### src/rtl/enc_period_meter.sv
// enc_period_meter: block-averaged interval between encoder count changes, with direction and standstill detection
// Ports:
//   clock, reset_n                 clock and asynchronous active-low reset
//   sclr, ena                      synchronous clear; enable (low clears all but err_flag)
//   enc_changed, bidir_counter     count-change pulse and the new signed count
//   enc_error, err_clr             sequence error input; clear for the sticky err_flag
//   period, period_valid           averaged interval in cycles (all-ones when not valid)
//   period_upd                     one-cycle pulse when period is written
//   dir, stopped, err_flag         direction of last edge, standstill, sticky error
module enc_period_meter #(
   parameter int CNT_W    = 32,
   parameter int AVG_LOG2 = 2,
   parameter int TIMEOUT  = 50000000
) (
   input  logic               clock,
   input  logic               reset_n,
   input  logic               sclr,
   input  logic               ena,
   input  logic               enc_changed,
   input  logic signed [31:0] bidir_counter,
   input  logic               enc_error,
   input  logic               err_clr,
   output logic [CNT_W-1:0]   period,
   output logic               period_valid,
   output logic               period_upd,
   output logic               dir,
   output logic               stopped,
   output logic               err_flag
);
   localparam int AW = CNT_W + AVG_LOG2;
   localparam int NW = AVG_LOG2 + 1;
   localparam logic [NW-1:0]    N_MAX = NW'(1 << AVG_LOG2);
   localparam logic [CNT_W-1:0] T_MAX = CNT_W'(TIMEOUT);
   typedef enum logic [1:0] {IDLE, ARMED, RUN} state_t;
   state_t             state, state_nx;
   logic [CNT_W-1:0]   timer, timer_nx, period_nx;
   logic [AW-1:0]      acc, acc_nx, interval, acc_sum;
   logic [NW-1:0]      n, n_nx, n_inc;
   logic signed [31:0] last_pos, last_nx;
   logic               valid_nx, upd_nx, dir_nx, stopped_nx, err_nx;
   logic               clr, edge_ok, edge_dir;
   always_ff @(posedge clock or negedge reset_n) begin
      if (!reset_n) begin
         state        <= IDLE;
         timer        <= '0;
         acc          <= '0;
         n            <= '0;
         last_pos     <= '0;
         period       <= '1;
         period_valid <= 1'b0;
         period_upd   <= 1'b0;
         dir          <= 1'b0;
         stopped      <= 1'b1;
         err_flag     <= 1'b0;
      end else begin
         state        <= state_nx;
         timer        <= timer_nx;
         acc          <= acc_nx;
         n            <= n_nx;
         last_pos     <= last_nx;
         period       <= period_nx;
         period_valid <= valid_nx;
         period_upd   <= upd_nx;
         dir          <= dir_nx;
         stopped      <= stopped_nx;
         err_flag     <= err_nx;
      end
   end
   always_comb begin
      clr      = sclr | ~ena | enc_error;
      // an edge that does not change the count is ignored entirely
      edge_ok  = enc_changed & ~clr & (bidir_counter != last_pos);
      edge_dir = bidir_counter > last_pos;
      interval = AW'(timer) + AW'(1);
      // ARMED starts a fresh block, RUN extends the current one
      n_inc    = (state == ARMED) ? NW'(1) : n + NW'(1);
      acc_sum  = ((state == ARMED) ? '0 : acc) + interval;
      state_nx   = state;
      timer_nx   = edge_ok ? '0 : (timer == T_MAX) ? timer : timer + CNT_W'(1);
      acc_nx     = acc;
      n_nx       = n;
      last_nx    = edge_ok ? bidir_counter : last_pos;
      period_nx  = period;
      valid_nx   = period_valid;
      upd_nx     = 1'b0;
      dir_nx     = edge_ok ? edge_dir : dir;
      stopped_nx = stopped;
      err_nx     = sclr ? 1'b0 : enc_error ? 1'b1 : err_clr ? 1'b0 : err_flag;
      if (clr) begin
         state_nx   = IDLE;
         timer_nx   = '0;
         acc_nx     = '0;
         n_nx       = '0;
         last_nx    = '0;
         period_nx  = '1;
         valid_nx   = 1'b0;
         dir_nx     = 1'b0;
         stopped_nx = 1'b1;
      end else if (edge_ok) begin
         if (state == IDLE) begin
            state_nx = ARMED;
         end else if (edge_dir != dir) begin
            // reversal: the reference edge restarts, any partial block is dropped
            if (state == RUN) begin
               state_nx  = ARMED;
               acc_nx    = '0;
               n_nx      = '0;
               valid_nx  = 1'b0;
               period_nx = '1;
            end
         end else begin
            state_nx   = RUN;
            stopped_nx = 1'b0;
            if (n_inc == N_MAX) begin
               period_nx = CNT_W'(acc_sum >> AVG_LOG2);
               upd_nx    = 1'b1;
               valid_nx  = 1'b1;
               acc_nx    = '0;
               n_nx      = '0;
            end else begin
               acc_nx = acc_sum;
               n_nx   = n_inc;
            end
         end
      end else if (state != IDLE && timer == T_MAX) begin
         state_nx   = IDLE;
         stopped_nx = 1'b1;
         valid_nx   = 1'b0;
         period_nx  = '1;
         acc_nx     = '0;
         n_nx       = '0;
      end
   end
endmodule

### config.mk
export PLATFORM = ihp-sg13g2
export DESIGN_NAME = enc_period_meter
export DESIGN_NICKNAME = d
export VERILOG_FILES = /design/src/rtl/enc_period_meter.sv
export SDC_FILE = /design/constraint.sdc
export NUM_CORES = 1
export LEC_CHECK = 0
export ABC_AREA = 1
export ABC_CLOCK_PERIOD_IN_PS = 4700
export BUFFER_PORTS_ARGS = -buffer_cell sg13g2_buf_2
export CAP_MARGIN = 0
export CORE_UTILIZATION = 64
export DETAILED_ROUTE_END_ITERATION = 7
export HOLD_SLACK_MARGIN = 0.06
export PLACE_DENSITY = 0.95
export SETUP_SLACK_MARGIN = 0.1
export SLEW_MARGIN = 5
export SYNTH_ARGS = -nofsm -noshare
export SYNTH_HDL_FRONTEND = slang
export SYNTH_SLANG_ARGS = --single-unit
### constraint.sdc
create_clock -name clock -period 4.7 [get_ports clock]
set_input_delay 0.94 -clock clock [delete_from_list [all_inputs] [get_ports clock]]
set_output_delay 0.94 -clock clock [all_outputs]
set_load 0.03 [all_outputs]
Word-level counts from Yosys, hierarchy flattened --
Index checks and enable logic that the tools add are counted.
Word-level totals: register bits 140, input bits 39, output and inout port bits 37
Operators by class: $add $sub $neg 4, magnitude comparators 1, equal/unequal tests 12, multiplexer cells 56, bitwise logic cells 6, reductions and logical operators 10
Operators with widths (number):
- $mux 32 | 12
- $mux 34 | 8
- $add 34x33->34 | 1
- $add 32x1->33 const B | 1
- $add 32x1->32 const B | 1
- $eq 32x26->1 const B | 1
- $gt 32x32->1 | 1
- $ne 32x32->1 | 1
- $mux 3 | 8
- $mux 1 | 22
- $mux 2 | 6
- $ne 3x3->1 const B | 3
- $reduce_and 3->1 | 2
- $reduce_bool 3->1 | 2
- $ne 5x4->1 const B | 1
- $ne 4x2->1 const B | 1
- $ne 4x3->1 const B | 1
- $reduce_and 4->1 | 1
- $reduce_bool 2->1 | 2
- $add 3x1->3 const B | 1
- $eq 3x3->1 const B | 1
- $and 1x1->1 | 2
- $eq 2x1->1 const B | 1
- $eq 2x2->1 const B | 1
- 6 further kinds | 8

Longest topological paths before layout --
Gate-level depths: netlist of the first run.
word-level depth 8, mapped depth 35, gate-level depth less buffers 34

Least setup slack after synthesis of the first run --
No wires, ideal clock.
path kind input -> register, start point input port bidir_counter[4], end point register acc[28], setup time 0.128 ns, arrival time 2.796 ns, setup slack 1.776 ns, stages 21, buffers on the path 2, path through inv_1 -> o21ai_1 -> nor3_1 -> nand2_1 -> nor3_1 -> inv_1 -> nor4_1 -> nand4_1 -> nand2_1 -> nor2_1 -> buf_2 -> inv_1 -> nor2_1 -> a21oi_1 -> nand2_1 -> nand2_1 -> inv_1 -> nor2_1 -> inv_1 -> buf_1 -> o21ai_1
On the way: longest elaborated chain between the ends 6, elaborated cells between the ends (all ways) 12, classes of those cells order compare: 1; eq/ne: 4; mux: 4; bitwise: 1; reduce/logical: 2
RTL lines:
- start: declaration | line 20 | input logic signed [31:0] bidir_counter,
- $gt 32x32->1 | line 73 | edge_dir = bidir_counter > last_pos;
- $ne 1x1->1 | line 102 | end else if (edge_dir != dir) begin
- $mux 34 | line 102
- $mux 34 | line 100 | if (state == IDLE) begin
- $mux 34 | line 99 | end else if (edge_ok) begin
- $mux 34 | line 89 | if (clr) begin
- end signal: assignment | line 58 | acc <= acc_nx;
- end: declaration | line 37 | logic [AW-1:0] acc, acc_nx, interval, acc_sum;
Several ways; a longest one is shown, not always the timed one. The select of a mux whose other input is x is not followed. A chain may end at the register's enable or synchronous reset.

Worst setup path after layout of the first run --
start point input port bidir_counter[14], end point register period[14]
On the way: longest elaborated chain between the ends 6, elaborated cells between the ends (all ways) 13, classes of those cells order compare: 1; eq/ne: 5; mux: 4; bitwise: 1; reduce/logical: 2
RTL lines:
- $gt 32x32->1 | line 73
- $ne 1x1->1 | line 102
- $mux 32 | line 102
- $mux 32 | line 100
- $mux 32 | line 99
- $mux 32 | line 89
- end signal: assignment | line 61 | period <= period_nx;
- end: declaration | line 23 | output logic [CNT_W-1:0] period,
Several ways; a longest one is shown, not always the timed one. The select of a mux whose other input is x is not followed.

==> results of run 1 <==
[logic make-up after synthesis]
family	Yosys count
AOI/OAI and AO/OA	200
xor gates and xnor gates	32
buffers and inverters	213
DFF	140
and+or+nand+nor	473
[how the worst max path moves through the flow]
stage / end / slack [ns] / cells after the start
floorplan: acc[28] / 1.78 / 21
global placement: period[8] / 1.14 / 24
detailed placement: period[14] / 1.02 / 24
CTS: period[15] / 1.29 / 22
global route: period[15] / 0.94 / 22
finish: period[14] / 1.16 / 22
[per-stage QoR]
step | power [mW] | worst slack (ns) | cells | hold WS [ns] | cell area, sq um
finish | 3.16 | 1.16 | 1225 | 0.282 | 16800
detailed placement | 1.72 | 1.02 | 1164 | 0.272 | 15200
global route | 3.24 | 0.939 | 1225 | 0.301 | 16800
floorplan | 1.68 | 1.78 | 1058 | 0.258 | 14300
global placement | 1.72 | 1.14 | 1164 | 0.268 | 15200
CTS | 3.17 | 1.29 | 1225 | 0.279 | 16800
[state kept, by name (all words and copies together) (netlist names)]
signal	count
acc	34
dir	1
err_flag	1
last_pos	32
n	3
period	32
period_upd	1
period_valid	1
state	2
stopped	1
timer	32
[layer usage]
| layer | vias to the layer above | global-route usage, % |
|---|---|---|
| Metal1 | 3811 | - |
| Metal5 | - | 0 |
| Metal4 | 10 | 1.11 |
| Metal2 | 3431 | 29.5 |
| Metal3 | 407 | 16.5 |
[synthesized netlist by cell type, drive strengths merged]
master / instances
nand2: 208
inv: 184
dfrbpq: 140
o21ai: 130
nor2: 111
nor3: 64
a21oi: 51
buf: 29
nand2b: 29
nand3: 29
xor2: 17
a22oi: 15
xnor2: 15
nor2b: 9
nand4: 8
nor4: 5
nand3b: 4
and3: 3
a21o: 2
a221oi: 2
and2: 2
and4: 1
[worst max-delay path: cells and delay by family]
| kind | cells | cell delay, ns |
|---|---|---|
| AOI/OAI and AO/OA | 2 | 0.17 |
| xor gates and xnor gates | 1 | 0.18 |
| and+or+nand+nor | 15 | 1.77 |
| buffers and inverters | 4 | 0.69 |
[report_power, final]
group	switching [mW]	total [mW]	internal, mW
Clock	0.435	1.45	1.02
Sequential	0.00239	1.62	1.62
Combinational	0.0619	0.0883	0.0264
Total	0.500	3.16	2.66
[area by class of cell]
class | count | area [sq um] | area share [%]
Clock buffer | 49 | 1500 | 8.98
Inverter | 184 | 1010 | 6.01
Timing Repair Buffer | 135 | 1120 | 6.66
Clock inverter | 12 | 65.3 | 0.390
Sequential cell | 140 | 6860 | 40.9
Multi-Input combinational cell | 705 | 6200 | 37.0
[placed cells by master, fill, tap and decap left out, drive strengths merged, types with 2 or more instances in the layout]
cell type  synthesis  final
dfrbpq           140    140
o21ai            130    130
and3               3      3
xor2              17     17
and2               2      2
nand4              8      8
xnor2             15     15
nor2             111    111
nand2b            29     29
nor3              64     64
nand3             29     29
nand2            208    208
inv              184    196
buf               29    184
nor2b              9      9
nand3b             4      4
a221oi             2      2
a21oi             51     51
a21o               2      2
nor4               5      5
a22oi             15     15
==> flow_summary_export.csv, run 1 <==
group,metric,value,unit
global_routing,grt-ovfl-total,0,
floorplanning,io-pin-count,76,
worst_hold_path,hold_start,"n[2]",
synth,synthXorXnorAreaFrac,3.25,%
critical_path,slowest_stage,"nor2b_1",
critical_path,regToRegStartpoint,"last_pos[14]",
synth,synth_area_leaders,"dfrbpq_1 (48%), nand2_1 (9.8%), o21ai_1 (8.3%), inv_1 (7.0%), nor2_1 (5.0%)",
final_layout,syn2layout_area_growth,17.2,%
critical_path,timing.rr.end,"period[14]",
final_layout,final_util,76.4,%
clocking,cts_root_buffer,"buf_8",
clocking,cts_sinks,140,
floorplanning,tapCellCount,0,
drt,routed_via_density,6.25,
worst_hold_path,holdPathStages,1,
synth,ys_warn_count,1,
worst_hold_path,hold_end,"n[2]",
floorplanning,die_h,184,um
synth,synth_comb_area_leader,"simple AND/OR/NAND/NOR gates",
timing,finalHoldViolCount,0,
floorplanning,core,21900,sq um
critical_path,start_kind,"input pin",
clocking,cts_resized,0,
timing,fin_skew,0.0124,ns
flow_run,max_cap_viol_count,0,
global_routing,grt_max_degree,17,
drt,metal3_length,11.5,mm
synth,yosys.area_share.simple,27.1,%
floorplanning,die_area,34000,sq um
drt,ant_nets,0,
timing,tns,0,ns
synth,netlist_area,14300,sq um
drt,drtPass1Iterations,5,
clocking,cts-buffers-inserted,49,
global_routing,grt_pass1_vias,7409,
drt,drc,0,
placed_design,numPortBuffers,75,
critical_path,critPathLaunch,"bidir_counter[14]",
critical_path,reg2reg_depth,22,
clocking,clock_latency,0.37,ns
critical_path,cp.required,4.92,ns
synth,yosysTopAreaCell,"dfrbpq_1",
synth,synth_compound_area_share,13.0,%
final_layout,nets,1254,
clocking,cts.path.max_buffers,3,
critical_path,cp-end-kind,"flip-flop",
critical_path,worstPathMaxFanout,8,
clocking,htreeDepth,5,
synth,postSynthAreaPerCell,13.5,sq um
timing,max_freq,282,MHz
floorplanning,die-width,184,um
outcome,violations,"fanout limit",
clocking,ctsHoldBuffers,0,
clocking,path_clk_slew,0.03,ns
timing,drv_fanout,1,
drt,wl_metal2,14.6,mm
critical_path,cpPeakStageDelay,0.30,ns
global_routing,grt_pass1_wl,45.6,mm
timing,slew_headroom,86.7,%
synth,yosysSeqAreaShare,48.0,%
synth,synth_top_cell_area_share,48.0,%
timing,slew_viol_final,0,
drt,drt_iter0_markers,487,
outcome,status,"complete, but fails checks",
floorplanning,initial_core_util,65.1,%
power_and_ir_drop,ir_drop,3.35,mV
placed_design,globalplace.congestion,0.538,
critical_path,path_class,"input pin to flip-flop",
critical_path,crit_chain,"buf_2, a22oi_1, nand2_1, nor3_1, nand3_1, nor2_1, nand3_1, nand3_1, nand3_1, nand4_1, nand3b_1, nand2_1, nand3_1, xnor2_1, nor2_1, nand2_1, nor2b_1, buf_1, buf_1, buf_1, nand2_1, o21ai_1",
final_layout,layout-drive-gt1-share,12.7,%
timing,setup-violations-final,0,
synth,synth.distinct_cells,28,
placed_design,hpwl,20.5,mm
final_layout,antenna_cells,0,
critical_path,reg2reg_setup_slack,1.56,ns
power_and_ir_drop,p_leak,444,nW
drt,wire_per_inst,23.3,um
worst_hold_path,hp-class,"flip-flop to flip-flop",
drt,vias,7659,
final_layout,fillers,879,
synth,synthMuxAreaShare,0,%
synth,netlist_instances,1058,
clocking,cts_tree,"built",
timing,worst_pin_slew,0.334,ns
synth,syn_nets,1097,
timing,period_minus_slack,3.54,ns
global_routing,grt_antenna_before_repair,0,
critical_path,crit_arrival,3.76,ns
timing,post-route-period-util,75.3,%
floorplanning,rows,39,
critical_path,crit_top_cell,"nand3_1",
global_routing,track_usage,11.4,%
timing,rsz0062_at_grt,"false",
drt,top_layer,"Metal5",
drt,metal4RoutedLength,2.35,mm
clocking,postCtsSetupRepairBufs,0,
power_and_ir_drop,power_density,189,nW/um^2
drt,drt_wl_total,28.5,mm
synth,ys_seq_elements,140,
Power figures use the tool's default switching activity.
==> run 2: changes to the inputs <==
--- a/config.mk
+++ b/config.mk
@@ -6,13 +6,13 @@
 export NUM_CORES = 1
 export LEC_CHECK = 0
 export ABC_AREA = 1
-export ABC_CLOCK_PERIOD_IN_PS = 4700
+export ABC_CLOCK_PERIOD_IN_PS = 3200
 export BUFFER_PORTS_ARGS = -buffer_cell sg13g2_buf_2
 export CAP_MARGIN = 0
-export CORE_UTILIZATION = 64
+export CORE_UTILIZATION = 54
 export DETAILED_ROUTE_END_ITERATION = 7
 export HOLD_SLACK_MARGIN = 0.06
-export PLACE_DENSITY = 0.95
+export PLACE_DENSITY = 0.88
 export SETUP_SLACK_MARGIN = 0.1
 export SLEW_MARGIN = 5
 export SYNTH_ARGS = -nofsm -noshare
==> constraint.sdc (replaced) <==
create_clock -name clock -period 3.2 [get_ports clock]
set_input_delay 0.64 -clock clock [delete_from_list [all_inputs] [get_ports clock]]
set_output_delay 0.64 -clock clock [all_outputs]
set_load 0.03 [all_outputs]
==> flow_summary_export.csv, run 2 (synthesized netlist as in run 1, its figures left out) <==
group,metric,value,unit
outcome,status,"complete, but fails checks",
outcome,violations,"fanout limit, setup timing",
timing,slew_viol_final,0,
timing,fin_ws,-0.0587,ns
final_layout,regMostFlops,"acc",
floorplanning,die_h,198,um
floorplanning,tapCellCount,0,
critical_path,cp.required,3.44,ns
power_and_ir_drop,p_sw_share,15.9,%
drt,drt_iter0_markers,504,
final_layout,final_cell_mix,"inv_1 (193), nand2_1 (188), dfrbpq_1 (136)",
flow_run,max_cap_viol_count,0,
power_and_ir_drop,p_seq_share,51.2,%
power_and_ir_drop,power_density,268,nW/um^2
power_and_ir_drop,fin_total_pwr,4.66,mW
final_layout,seq_area,6870,sq um
final_layout,nets,1334,
timing,period_minus_slack,3.26,ns
worst_hold_path,holdPathStages,1,
timing,post-route-period-util,102,%
power_and_ir_drop,clkPwrFrac,45.9,%
critical_path,path_class,"flip-flop to flip-flop",
timing,tns,-0.0755,ns
placed_design,numPortBuffers,75,
floorplanning,rows,42,
critical_path,regToRegStartpoint,"timer[0]",
timing,fin_skew,0.0153,ns
floorplanning,die_area,39100,sq um
clocking,cts.path.max_buffers,3,
final_layout,fillers,1193,
critical_path,start_kind,"flip-flop",
timing,worst_pin_slew,0.297,ns
global_routing,grt_pass1_vias,7387,
clocking,ctsHoldBuffers,0,
clocking,cts_tree,"built",
floorplanning,die-width,198,um
drt,vias,7913,
critical_path,worstPathMaxFanout,5,
final_layout,multi_input_area,6230,sq um
clocking,cts_sinks,140,
global_routing,grt_pass1_wl,44.8,mm
floorplanning,io-pin-count,76,
drt,drt_wl_total,29.6,mm
drt,ant_nets,0,
timing,slew_headroom,88.2,%
power_and_ir_drop,p_leak,640,nW
worst_hold_path,hp-class,"flip-flop to flip-flop",
global_routing,grt_max_degree,17,
final_layout,layout-drive-gt1-share,13.7,%
worst_hold_path,hold_start,"n[2]",
final_layout,antenna_cells,0,
timing,rsz0062_at_grt,"true",
clocking,cts_root_buffer,"buf_8",
critical_path,slowest_stage,"dfrbpq_2",
timing,setup-violations-final,2,
final_layout,fin_cells,1305,
critical_path,reg2reg_setup_slack,-0.06,ns
floorplanning,core,25800,sq um
global_routing,grt-ovfl-total,0,
power_and_ir_drop,power.internal,3.92,mW
timing,drv_fanout,1,
drt,routed_via_density,6.06,
critical_path,crit_top_cell,"buf_1",
power_and_ir_drop,p_comb_share,2.9,%
critical_path,reg2reg_depth,37,
drt,wire_per_inst,22.7,um
drt,drtPass1Iterations,5,
final_layout,syn2layout_area_growth,21.8,%
clocking,htreeDepth,5,
clocking,cts-buffers-inserted,49,
power_and_ir_drop,p_switching,0.743,mW
placed_design,dp_slack,0.0370,ns
placed_design,hpwl,20.9,mm
clocking,clock_latency,0.38,ns
floorplanning,initial_core_util,55.5,%
timing,max_freq,307,MHz
global_routing,grt_antenna_before_repair,0,
critical_path,cpPeakStageDelay,0.21,ns
drt,drc,0,
global_routing,track_usage,9.61,%
placed_design,globalplace.congestion,0.546,
critical_path,crit_arrival,3.50,ns
power_and_ir_drop,ir_drop,4.64,mV
clocking,path_clk_slew,0.03,ns
critical_path,timing.rr.end,"timer[19]",
critical_path,cp-end-kind,"flip-flop",
final_layout,largest_register_ffs,34,
timing,finalHoldViolCount,0,
final_layout,final_common_cell,"inv_1",
placed_design,dp.cells,1176,
worst_hold_path,hold_end,"n[2]",
==> run 2: changes by cell type in the layout (fill, tap and decap cells not counted), sizes merged <==
cell,before,now
buf,184,264
==> run 2: how the worst max path moves through the flow <==
| stage | startpoint | endpoint | slack [ns] | depth (start not counted) |
|---|---|---|---|---|
| after floorplan | bidir_counter[4] | acc[28] | 0.58 | 21 |
| after global placement | bidir_counter[4] | acc[8] | 0.22 | 25 |
| after detailed placement | bidir_counter[4] | acc[19] | 0.04 | 25 |
| after CTS | state[1] | period[30] | 0.14 | 33 |
| after global routing | timer[2] | timer[19] | -0.29 | 37 |
| final | timer[0] | timer[19] | -0.06 | 37 |
==> run 2: metal layers <==
metal | track usage [%] | share of wire (%) | wire length, um | vias to the layer above
Metal5 | 0 | 0 | 0 | -
Metal4 | 0.397 | 8.8 | 2610 | 0
Metal3 | 14.8 | 40 | 11800 | 418
Metal2 | 24.3 | 51 | 15100 | 3533
Metal1 | - | - | - | 3962
==> run 2: per-stage QoR <==
stage                     util (%)  hold slack, ns  cell area (sq um)
after global routing          67.6           0.297              17400
after floorplan                  -           0.258              14300
final                         67.6           0.276              17400
after global placement        59.3           0.270              15300
after detailed placement      59.3           0.271              15300
after CTS                     65.4           0.278              16900
==> run 2: what timing repair did <==
item / CTS / global route
setup buffers: 0 / 68
setup endpoints to repair: 0 / 29
resized for setup: 0 / 17
==> run 2: worst max-delay path, delay by kind of cell, from the launching register on <==
family | cells | cell delay, ns
flip-flops | 1 | 0.21
AND/OR/NAND/NOR | 20 | 1.70
buffers and inverters | 17 | 1.22
==> run 2: layout make-up <==
class / count / area share, %
clock buffer: 49 / 8.64
sequential: 140 / 39.5
clock inverter: 12 / 0.375
multi-input combinational: 705 / 35.8
inverter: 184 / 5.81
timing repair buffer: 215 / 9.89
==> run 2: power by group through the flow <==
stage | combinational [mW] | clock, mW | sequential [mW]
finish | 0.135 | 2.14 | 2.39
global route | 0.149 | 2.25 | 2.38
CTS | 0.132 | 2.15 | 2.39
detailed placement | 0.130 | 0 | 2.40
global placement | 0.125 | 0 | 2.40
floorplan | 0.0551 | 0 | 2.41
==> run 3: changes to the inputs <==
--- a/config.mk
+++ b/config.mk
@@ -7,10 +7,11 @@
 export LEC_CHECK = 0
 export ABC_AREA = 1
 export ABC_CLOCK_PERIOD_IN_PS = 3200
-export BUFFER_PORTS_ARGS = -buffer_cell sg13g2_buf_2
-export CAP_MARGIN = 0
-export CORE_UTILIZATION = 54
+export CAP_MARGIN = 25
+export CORE_UTILIZATION = 57
 export DETAILED_ROUTE_END_ITERATION = 7
+export DONT_BUFFER_PORTS = 1
+export GPL_ROUTABILITY_DRIVEN = 0
 export HOLD_SLACK_MARGIN = 0.06
 export PLACE_DENSITY = 0.88
 export SETUP_SLACK_MARGIN = 0.1
==> flow_summary_export.csv, run 3 (synthesized netlist as in run 1, its figures left out) <==
group,metric,value,unit
floorplanning,core,24500,sq um
timing,finalHoldViolCount,0,
floorplanning,die-width,193,um
clocking,path_clk_slew,0.02,ns
timing,worst_pin_slew,0.265,ns
floorplanning,initial_core_util,58.4,%
final_layout,regMostFlops,"acc",
final_layout,final_util,65.9,%
timing,rsz0062_at_grt,"true",
final_layout,syn2layout_area_growth,12.9,%
global_routing,grt_pass1_wl,41.8,mm
final_layout,layout-drive-gt1-share,8.17,%
drt,routed_via_density,6.14,
drt,drt_wl_total,26.3,mm
timing,drv_fanout,1,
power_and_ir_drop,ir_drop,4.96,mV
global_routing,grt_max_degree,141,
power_and_ir_drop,p_leak,615,nW
drt,drtPass1Iterations,4,
drt,wire_per_inst,22.8,um
clocking,cts_sinks,140,
timing,setup-violations-final,0,
outcome,status,"complete, but fails checks",
floorplanning,tapCellCount,0,
placed_design,numPortBuffers,0,
final_layout,seq_area,6860,sq um
drt,drt_iter0_markers,427,
power_and_ir_drop,power_density,285,nW/um^2
floorplanning,die_area,37400,sq um
clocking,cts-buffers-inserted,49,
clocking,htreeDepth,5,
clocking,cts.path.max_buffers,3,
final_layout,nets,1180,
global_routing,track_usage,9.36,%
clocking,cts_tree,"built",
worst_hold_path,hp-class,"flip-flop to flip-flop",
timing,tns,0,ns
critical_path,path_class,"input pin to flip-flop",
global_routing,grt_antenna_before_repair,0,
drt,ant_nets,0,
critical_path,crit_arrival,3.11,ns
flow_run,max_cap_viol_count,0,
timing,slew_viol_final,0,
final_layout,final_common_cell,"inv_1",
timing,fin_skew,0.00568,ns
critical_path,worstPathMaxFanout,8,
critical_path,cp.required,3.43,ns
clocking,clock_latency,0.36,ns
final_layout,largest_register_ffs,34,
critical_path,cp-end-kind,"flip-flop",
final_layout,fillers,1195,
floorplanning,die_h,193,um
timing,post-route-period-util,89.9,%
timing,period_minus_slack,2.88,ns
drt,drc,0,
critical_path,start_kind,"input pin",
floorplanning,io-pin-count,76,
floorplanning,rows,41,
global_routing,grt_pass1_vias,6913,
final_layout,antenna_cells,0,
timing,slew_headroom,89.4,%
timing,max_freq,348,MHz
global_routing,grt-ovfl-total,0,
drt,vias,7065,
outcome,violations,"fanout limit",
final_layout,final_cell_mix,"inv_1 (194), nand2_1 (188), dfrbpq_1 (138)",
final_layout,multi_input_area,6210,sq um
clocking,ctsHoldBuffers,0,
clocking,cts_root_buffer,"buf_8",
placed_design,hpwl,18.9,mm
==> run 3: report_power, final <==
part           switching, mW  internal [mW]  total (mW)
sequential           0.00441           2.38        2.39
clock                  0.641           1.49        2.13
combinational         0.0556         0.0252      0.0808
==> run 3: repair_timing <==
item / CTS / global route
endpoints found under the hold margin: 0 / 0
setup buffers: 0 / 13
gates resized for setup: 0 / 10
setup endpoints to repair: 0 / 16
==> run 3: layout make-up <==
cell class	instances	share of cell area (%)
Sequential cell	140	42.5
Multi-Input combinational cell	705	38.5
Clock buffer	49	9.32
Inverter	184	6.25
Timing Repair Buffer	61	2.98
Clock inverter	12	0.405
==> run 3: per-layer routing <==
| metal | wire, um | global-route usage [%] | vias to the layer above |
|---|---|---|---|
| Metal4 | 1220 | 0.190 | 2 |
| Metal5 | 40 | 0 | - |
| Metal1 | - | - | 3658 |
| Metal3 | 11500 | 15.1 | 224 |
| Metal2 | 13500 | 23.0 | 3181 |
==> run 3: worst paths after layout <==
path | from | end | slack [ns] | cells after the start
worst max-delay path | bidir_counter[5] | acc[21] | 0.32 | 24
worst min-delay path | n[2] | n[2] | 0.28 | 1
worst max register to register | timer[0] | timer[31] | 0.32 | 33
worst min register to register | n[2] | n[2] | 0.28 | 1
max in group asynchronous | reset_n | period_valid | 2.67 | 0
min in group asynchronous | reset_n | period[30] | 0.39 | 0
==> run 3: through the flow <==
stage	std cells	power (mW)	area, sq um	worst slack, ns	hold WS, ns
after floorplan	1058	2.46	14300	0.576	0.258
after global placement	1077	2.48	14400	0.246	0.268
after detailed placement	1077	2.48	14400	0.0608	0.271
after CTS	1138	4.60	16000	0.136	0.278
after global routing	1151	4.71	16100	0.0518	0.297
final	1151	4.60	16100	0.323	0.281
==> run 3: critical path, cell delays in order <==
cell and delay [ns]:
nand2_1 0.03, o21ai_1 0.06, nor3_1 0.14, nand2_1 0.08
nor3_1 0.17, o21ai_1 0.08, nand4_1 0.07, nand3_1 0.08
nand3_1 0.06, nand3_1 0.09, nand4_1 0.06, nand3b_1 0.09
nand2_1 0.05, nand3_1 0.12, xnor2_1 0.20, inv_1 0.08
a22oi_1 0.10, nand2_1 0.18, inv_1 0.13, buf_2 0.15
buf_1 0.12, buf_1 0.17, nand2_1 0.09, o21ai_1 0.05
